--- config.mk ---
export PLATFORM = ihp-sg13g2
export DESIGN_NAME = fma16_vector_recorder_flat
export DESIGN_NICKNAME = d
export VERILOG_FILES = /design/src/rtl/fma16_vector_recorder_if.sv /design/src/rtl/fma16_vector_recorder.sv /design/src/flat_wrapper.sv
export SDC_FILE = /design/constraint.sdc
export NUM_CORES = 1
export LEC_CHECK = 0
export BUFFER_PORTS_ARGS = -buffer_cell sg13g2_buf_2
export CAP_MARGIN = 25
export CORE_MARGIN = 30
export CORE_UTILIZATION = 55
export CTS_CLUSTER_SIZE = 5
export DETAILED_ROUTE_END_ITERATION = 10
export PLACE_DENSITY = 0.78
export SLEW_MARGIN = 20
export SYNTH_ARGS = -nofsm -noshare
export SYNTH_HDL_FRONTEND = slang
export SYNTH_SLANG_ARGS = --single-unit
--- constraint.sdc ---
create_clock -name clk -period 2.15 [get_ports clk]
set_input_delay 0.1075 -clock clk [delete_from_list [all_inputs] [get_ports clk]]
set_output_delay 0.1075 -clock clk [all_outputs]
set_load 0.005 [all_outputs]
--- src/rtl/fma16_vector_recorder_if.sv ---
// Capture-side and vector-memory write-side bundles for the fma16 vector recorder.
interface fma16_cap_if;
   logic        cap_valid;
   logic        cap_ready;
   logic [15:0] x;
   logic [15:0] y;
   logic [15:0] z;
   logic [1:0]  roundmode;
   logic        mul;
   logic        add;
   logic        negp;
   logic        negz;
   logic [15:0] result;
   logic [3:0]  flags;

   modport master (
      output cap_valid, x, y, z, roundmode, mul, add, negp, negz, result, flags,
      input  cap_ready
   );
   modport slave (
      input  cap_valid, x, y, z, roundmode, mul, add, negp, negz, result, flags,
      output cap_ready
   );
endinterface

interface fma16_wr_if #(
   parameter int ADDR_W = 14
);
   logic              wr_en;
   logic              wr_ready;
   logic [ADDR_W-1:0] wr_addr;
   logic [75:0]       wr_data;

   modport master (output wr_en, wr_addr, wr_data, input wr_ready);
   modport slave  (input wr_en, wr_addr, wr_data, output wr_ready);
endinterface

--- src/rtl/fma16_vector_recorder.sv ---
// Packs live fma16 operations into 76-bit vector records and streams them through a small FIFO
// to a memory write port; one cycle capture-to-write, capture stalls only on FIFO or memory full.
module fma16_vector_recorder #(
   parameter int FIFO_DEPTH = 4,
   parameter int MEM_DEPTH  = 10001,
   parameter int ADDR_W     = 14
) (
   input  logic              clk,
   input  logic              reset,
   input  logic              start,
   input  logic              finish,
   fma16_cap_if.slave        cap,
   fma16_wr_if.master        wr,
   output logic [ADDR_W-1:0] rec_count,
   output logic              done,
   output logic              dropped
);
   localparam int PW = $clog2(FIFO_DEPTH);
   localparam logic [PW:0]       OCC_FULL  = (PW+1)'(FIFO_DEPTH);
   localparam logic [ADDR_W-1:0] MEM_LIMIT = ADDR_W'(MEM_DEPTH);

   typedef enum logic [1:0] {IDLE, RECORD, DRAIN, DONE} state_t;

   typedef struct packed {
      logic [15:0] x;
      logic [15:0] y;
      logic [15:0] z;
      logic [7:0]  ctrl;
      logic [15:0] result;
      logic [3:0]  flags;
   } rec_t;

   state_t            state;
   state_t            state_nxt;
   rec_t              fifo_mem [FIFO_DEPTH];
   rec_t              cap_rec;
   logic [PW-1:0]     rd_ptr;
   logic [PW-1:0]     wr_ptr;
   logic [PW:0]       occ;
   logic [ADDR_W-1:0] accepted;
   logic [ADDR_W-1:0] wr_cnt;
   logic              fifo_full;
   logic              fifo_empty;
   logic              run_start;
   logic              cap_rdy;
   logic              drain_en;
   logic              wr_vld;
   logic              push;
   logic              pop;

   assign cap_rec = {cap.x, cap.y, cap.z, 2'b00, cap.roundmode, cap.mul, cap.add,
                     cap.negp, cap.negz, cap.result, cap.flags};

   assign fifo_full  = (occ == OCC_FULL);
   assign fifo_empty = (occ == '0);

   always_comb begin
      state_nxt = state;
      run_start = 1'b0;
      cap_rdy   = 1'b0;
      drain_en  = 1'b0;
      case (state)
         IDLE, DONE: begin
            if (start) begin
               state_nxt = RECORD;
               run_start = 1'b1;
            end
         end
         RECORD: begin
            // Deliberately independent of wr_ready so no combinational path crosses the recorder.
            cap_rdy  = !fifo_full && (accepted < MEM_LIMIT);
            drain_en = 1'b1;
            if (finish) state_nxt = DRAIN;
         end
         DRAIN: begin
            drain_en = 1'b1;
            if (fifo_empty) state_nxt = DONE;
         end
         default: state_nxt = IDLE;
      endcase
   end

   assign wr_vld = drain_en && !fifo_empty;
   assign push   = cap.cap_valid && cap_rdy;
   assign pop    = wr_vld && wr.wr_ready;

   assign cap.cap_ready = cap_rdy;
   assign wr.wr_en      = wr_vld;
   assign wr.wr_addr    = wr_cnt;
   assign wr.wr_data    = wr_vld ? fifo_mem[rd_ptr] : '0;
   assign rec_count     = wr_cnt;
   assign done          = (state == DONE);

   always_ff @(posedge clk) begin
      if (reset) begin
         state    <= IDLE;
         rd_ptr   <= '0;
         wr_ptr   <= '0;
         occ      <= '0;
         accepted <= '0;
         wr_cnt   <= '0;
         dropped  <= 1'b0;
      end else begin
         state <= state_nxt;
         if (run_start) begin
            rd_ptr   <= '0;
            wr_ptr   <= '0;
            occ      <= '0;
            accepted <= '0;
            wr_cnt   <= '0;
            dropped  <= 1'b0;
         end else begin
            if (push) begin
               wr_ptr   <= wr_ptr + PW'(1);
               accepted <= accepted + ADDR_W'(1);
            end
            if (pop) begin
               rd_ptr <= rd_ptr + PW'(1);
               wr_cnt <= wr_cnt + ADDR_W'(1);
            end
            case ({push, pop})
               2'b10:   occ <= occ + (PW+1)'(1);
               2'b01:   occ <= occ - (PW+1)'(1);
               default: occ <= occ;
            endcase
            if ((state == RECORD) && cap.cap_valid && (accepted == MEM_LIMIT)) dropped <= 1'b1;
         end
      end
   end

   // Record storage carries no reset; wr_data is gated by wr_en so stale entries never leak out.
   always_ff @(posedge clk) begin
      if (push) fifo_mem[wr_ptr] <= cap_rec;
   end
endmodule

--- src/flat_wrapper.sv ---
// flat-port wrapper written by rule: the top's interface ports become plain ports
module fma16_vector_recorder_flat 
#(
   parameter int FIFO_DEPTH = 4,
   parameter int MEM_DEPTH  = 10001,
   parameter int ADDR_W     = 14
)
  (clk, reset, start, finish, rec_count, done, dropped, cap_cap_valid, cap_x, cap_y, cap_z, cap_roundmode, cap_mul, cap_add, cap_negp, cap_negz, cap_result, cap_flags, cap_cap_ready, wr_wr_en, wr_wr_addr, wr_wr_data, wr_wr_ready);
  fma16_cap_if cap_i ();
  fma16_wr_if #(.ADDR_W(ADDR_W)) wr_i ();
  input  logic clk;
  input  logic reset;
  input  logic start;
  input  logic finish;
  output logic [ADDR_W-1:0] rec_count;
  output logic done;
  output logic dropped;
  input wire logic [$bits(cap_i.cap_valid)-1:0] cap_cap_valid;
  input wire logic [$bits(cap_i.x)-1:0] cap_x;
  input wire logic [$bits(cap_i.y)-1:0] cap_y;
  input wire logic [$bits(cap_i.z)-1:0] cap_z;
  input wire logic [$bits(cap_i.roundmode)-1:0] cap_roundmode;
  input wire logic [$bits(cap_i.mul)-1:0] cap_mul;
  input wire logic [$bits(cap_i.add)-1:0] cap_add;
  input wire logic [$bits(cap_i.negp)-1:0] cap_negp;
  input wire logic [$bits(cap_i.negz)-1:0] cap_negz;
  input wire logic [$bits(cap_i.result)-1:0] cap_result;
  input wire logic [$bits(cap_i.flags)-1:0] cap_flags;
  output wire logic [$bits(cap_i.cap_ready)-1:0] cap_cap_ready;
  output wire logic [$bits(wr_i.wr_en)-1:0] wr_wr_en;
  output wire logic [$bits(wr_i.wr_addr)-1:0] wr_wr_addr;
  output wire logic [$bits(wr_i.wr_data)-1:0] wr_wr_data;
  input wire logic [$bits(wr_i.wr_ready)-1:0] wr_wr_ready;
  assign cap_i.cap_valid = cap_cap_valid;
  assign cap_i.x = cap_x;
  assign cap_i.y = cap_y;
  assign cap_i.z = cap_z;
  assign cap_i.roundmode = cap_roundmode;
  assign cap_i.mul = cap_mul;
  assign cap_i.add = cap_add;
  assign cap_i.negp = cap_negp;
  assign cap_i.negz = cap_negz;
  assign cap_i.result = cap_result;
  assign cap_i.flags = cap_flags;
  assign cap_cap_ready = cap_i.cap_ready;
  assign wr_wr_en = wr_i.wr_en;
  assign wr_wr_addr = wr_i.wr_addr;
  assign wr_wr_data = wr_i.wr_data;
  assign wr_i.wr_ready = wr_wr_ready;
  fma16_vector_recorder #(.FIFO_DEPTH(FIFO_DEPTH), .MEM_DEPTH(MEM_DEPTH), .ADDR_W(ADDR_W)) u_core (.clk(clk), .reset(reset), .start(start), .finish(finish), .cap(cap_i), .wr(wr_i), .rec_count(rec_count), .done(done), .dropped(dropped));
endmodule
==> impl_results.md <==
* Port Buffers at roughly 190
* Sequential power share at 0.489
* Worst-path cell chain: xnor2_1 -> nor2_1 -> buf_1 -> buf_1 -> and2_1 -> buf_2
* Logic pwr share at 0.074
* Max FO, Critical Path at 8
* DIE WIDTH at 288 um
* Dpl hpwl at around 38,000 um
* Internal power at roughly 17,000 uW
* Vias in the first global route at roughly 11k
* WP data required at around 2.0 ns
* Ports at 188
* CP delay by family, top: buffers and inverters
* Slew Limit Fails at 0
* Net Sw Power at between 3000 and 4000 uW
* Largest net degree at the start of global routing at 17
* WHS at between 0.03 and 0.04 ns
* Grt total ovfl at 0
* DR WL/cell at approximately 30 um
* Setup repair bufs after CTS at 0
* Drt first pass iters at 4
* CP startpoint kind: flip-flop
* DR vias at roughly 9.6k
* Global-route wire length before repair at around 80,000 um
* Post-Syn Instances at about 1.0k
* Kind of path behind the tightest hold check: in -> reg
* CP Buf/Inv Count at 3
* Total CTS buffers at 85
* Crit Path Class: reg -> out
* Unrepaired setup endpoints after global routing: false
* Mean post-synth cell area at about 28 um2
* Drt total wl at about 53,000 um
* Number of well taps at 0
* Crit end category: output pin
* Max clock buf depth at 3
* Outcome: finished with violations
* Clk sink count at ~340
* Core area at ~52,000 um2
* Clock transition at path regs at ~0.02 ns
* Average vias per placed instance at ~5.5
* Worst skew pair latency at ~0.40 ns
* Yosys reg bits at between 300 and 400
* CTS H-tree lvls at 4
* Root buffer selected by CTS: buf_8
* Max_slew headroom at 0.851
* CP max stage cell: nor2_1
* Maximum vdd ir drop at 8.18 mV
* DIE AREA at 83,000 um2
* Violated checks: max-fanout violations
* Detail Route Antenna Nets at 0
* Mapped cell area at 28,600 um2
* Max Freq at around 0.52 GHz
* Crit path DAT at roughly 1.8 ns
* Largest stage delay on the critical path at slightly above 0.3 ns
* Initial antenna violation count at 0
* Tmin final at between 1.5 and 2 ns
* N_diodes at 0
* Switching share of power at 0.158
* CTS tree: built
* Synth cell types at 35
* GRT Resource Usage Total at 0.0820
* Final GP Congestion at between 0.5 and 0.6
* Top cell by count, worst path: buf_1
* Ys flop type: dfrbpq_1
* Row count at 60
* Pins over their fanout limit at 1
* Fin. Hold Viols at 0
* # setup viols final at 0
* TNS Setup at 0 ns
* Max-cap violations at 0
* Yosys warning count at 1
* NumNets Final at between 1.5k and 2k
* Clock power frac at 0.436
* Initial DRC Count at approximately 340
* Share of cells above drive strength 1 at 0.180
* Worst-Margin Slew at approximately 0.37 ns
* Starting Density at 0.554
* Static Leakage at ~1.2 uW
* PwrDens at 543 nW/um2
* Die Span Y at between 200 and 300 um
* Crit share post-route at 0.889
* Seq/Total Area, Yosys at 0.576
* Commonest non-fill, non-tap cells in the layout: dfrbpq_1 (336), tiehi (336), mux2_1 (297), buf_2 (207), buf_16 (96)
* Final Skew at around 0.0093 ns
* Drt drc at 0
* Synth-to-Final Area Change at 31.6%
-- registers in the layout, summed over array words and instances, names as in the netlist, named ones only --
signal,count
u_core.accepted,14
u_core.dropped,1
u_core.fifo_mem,296
u_core.occ,3
u_core.rd_ptr,2
u_core.rec_count,14
u_core.state,2
u_core.wr_ptr,2
-- layer usage --
layer / vias to the layer above / share of wire / GRT usage / wire length (um)
Metal2: 4429 / 0.54 / 0.200 / 28800
Metal4: 0 / 0.0082 / 0 / 436
Metal5: - / 0 / 0 / 0
Metal1: 5133 / - / - / -
Metal3: 81 / 0.45 / 0.134 / 23700
-- path summary, 6_finish.rpt --
kind                           start  depth (start not counted)  slack, ns                     end
hold / removal         cap_cap_valid                          4       0.03      u_core.accepted[7]
hold reg to reg       u_core.dropped                          2       0.28          u_core.dropped
setup / recovery     u_core.state[1]                          6       0.24          wr_wr_data[41]
setup reg to reg  u_core.accepted[0]                          8       0.25  u_core.fifo_mem[3][27]
-- kinds of logic (layout without fill, tap and decap cells) --
logic type                after synthesis  in the layout  share of synthesized area
buffers and inverters                 101            477                     0.0584
muxes                                 371            371                      0.287
AOI/OAI and AO/OA                      14             14                    0.00527
other                                   2            338                   0.000508
xor gates and xnor gates               33             33                     0.0168
DFF                                   336            336                      0.576
and+or+nand+nor                       177            177                     0.0563
-- cell usage after synthesis (2+ instances only) --
| cell | instances | share of area |
|---|---|---|
| buf_1 | 56 | 0.014 |
| buf_8 | 7 | 0.0058 |
| nor2_1 | 42 | 0.011 |
| nor2b_1 | 2 | 0.00063 |
| inv_1 | 7 | 0.0013 |
| nand4_1 | 12 | 0.0046 |
| xnor2_1 | 11 | 0.0056 |
| a221oi_1 | 2 | 0.0010 |
| and4_1 | 3 | 0.0015 |
| a21oi_1 | 6 | 0.0019 |
| or3_1 | 2 | 0.00089 |
| buf_4 | 10 | 0.0051 |
| buf_16 | 20 | 0.032 |
| mux4_1 | 74 | 0.099 |
| mux2_1 | 297 | 0.19 |
| and3_1 | 4 | 0.0018 |
| nor3_1 | 3 | 0.00095 |
| xor2_1 | 22 | 0.011 |
| nand2_1 | 6 | 0.0015 |
| dfrbpq_1 | 336 | 0.58 |
| o21ai_1 | 2 | 0.00063 |
| a21o_1 | 3 | 0.0013 |
| or2_1 | 4 | 0.0013 |
| and2_1 | 81 | 0.026 |
| nand3_1 | 12 | 0.0038 |
-- through the flow --
step | cells | area, um2 | setup WS [ns] | total power [uW] | utilization
6_report | 1746 | 37600 | 0.238 | 20400 | 0.730
5_1_grt | 1746 | 37600 | 0.0526 | 20900 | 0.730
4_1_cts | 1746 | 37600 | 0.187 | 20500 | 0.730
3_5_place_dp | 1568 | 31900 | 0.280 | 11400 | 0.619
3_3_place_gp | 1568 | 31900 | 0.319 | 11400 | 0.619
2_1_floorplan | 1370 | 31000 | 0.601 | 11000 | -
-- repair_timing --
item	4_1_cts	5_1_grt
endpoints found under the hold margin	301	0
gates resized for setup	0	0
hold buffers	79	0
-- tightest hold or removal path, stage by stage --
cell	delay, ns
buf_2	0.10
nand4_1	0.07
xor2_1	0.08
nor2_1	0.03
-- layout make-up --
class,instances,area [um2]
clock inverter,1,5.44
timing repair buffer,371,3840
tie,338,2450
clock buffer,98,4400
fill,1906,14000
multi-input combinational,595,10400
sequential,336,16500
inverter,7,38.1
-- power groups by stage --
stage / Clock (uW) / Sequential [uW] / Combinational, uW
global placement: 0 / 10000 / 1370
floorplan: 0 / 9910 / 1100
finish: 8920 / 9990 / 1520
global route: 9220 / 10100 / 1630
detailed placement: 0 / 10000 / 1390
CTS: 8960 / 9990 / 1510
(Power assumes the default switching activity.)
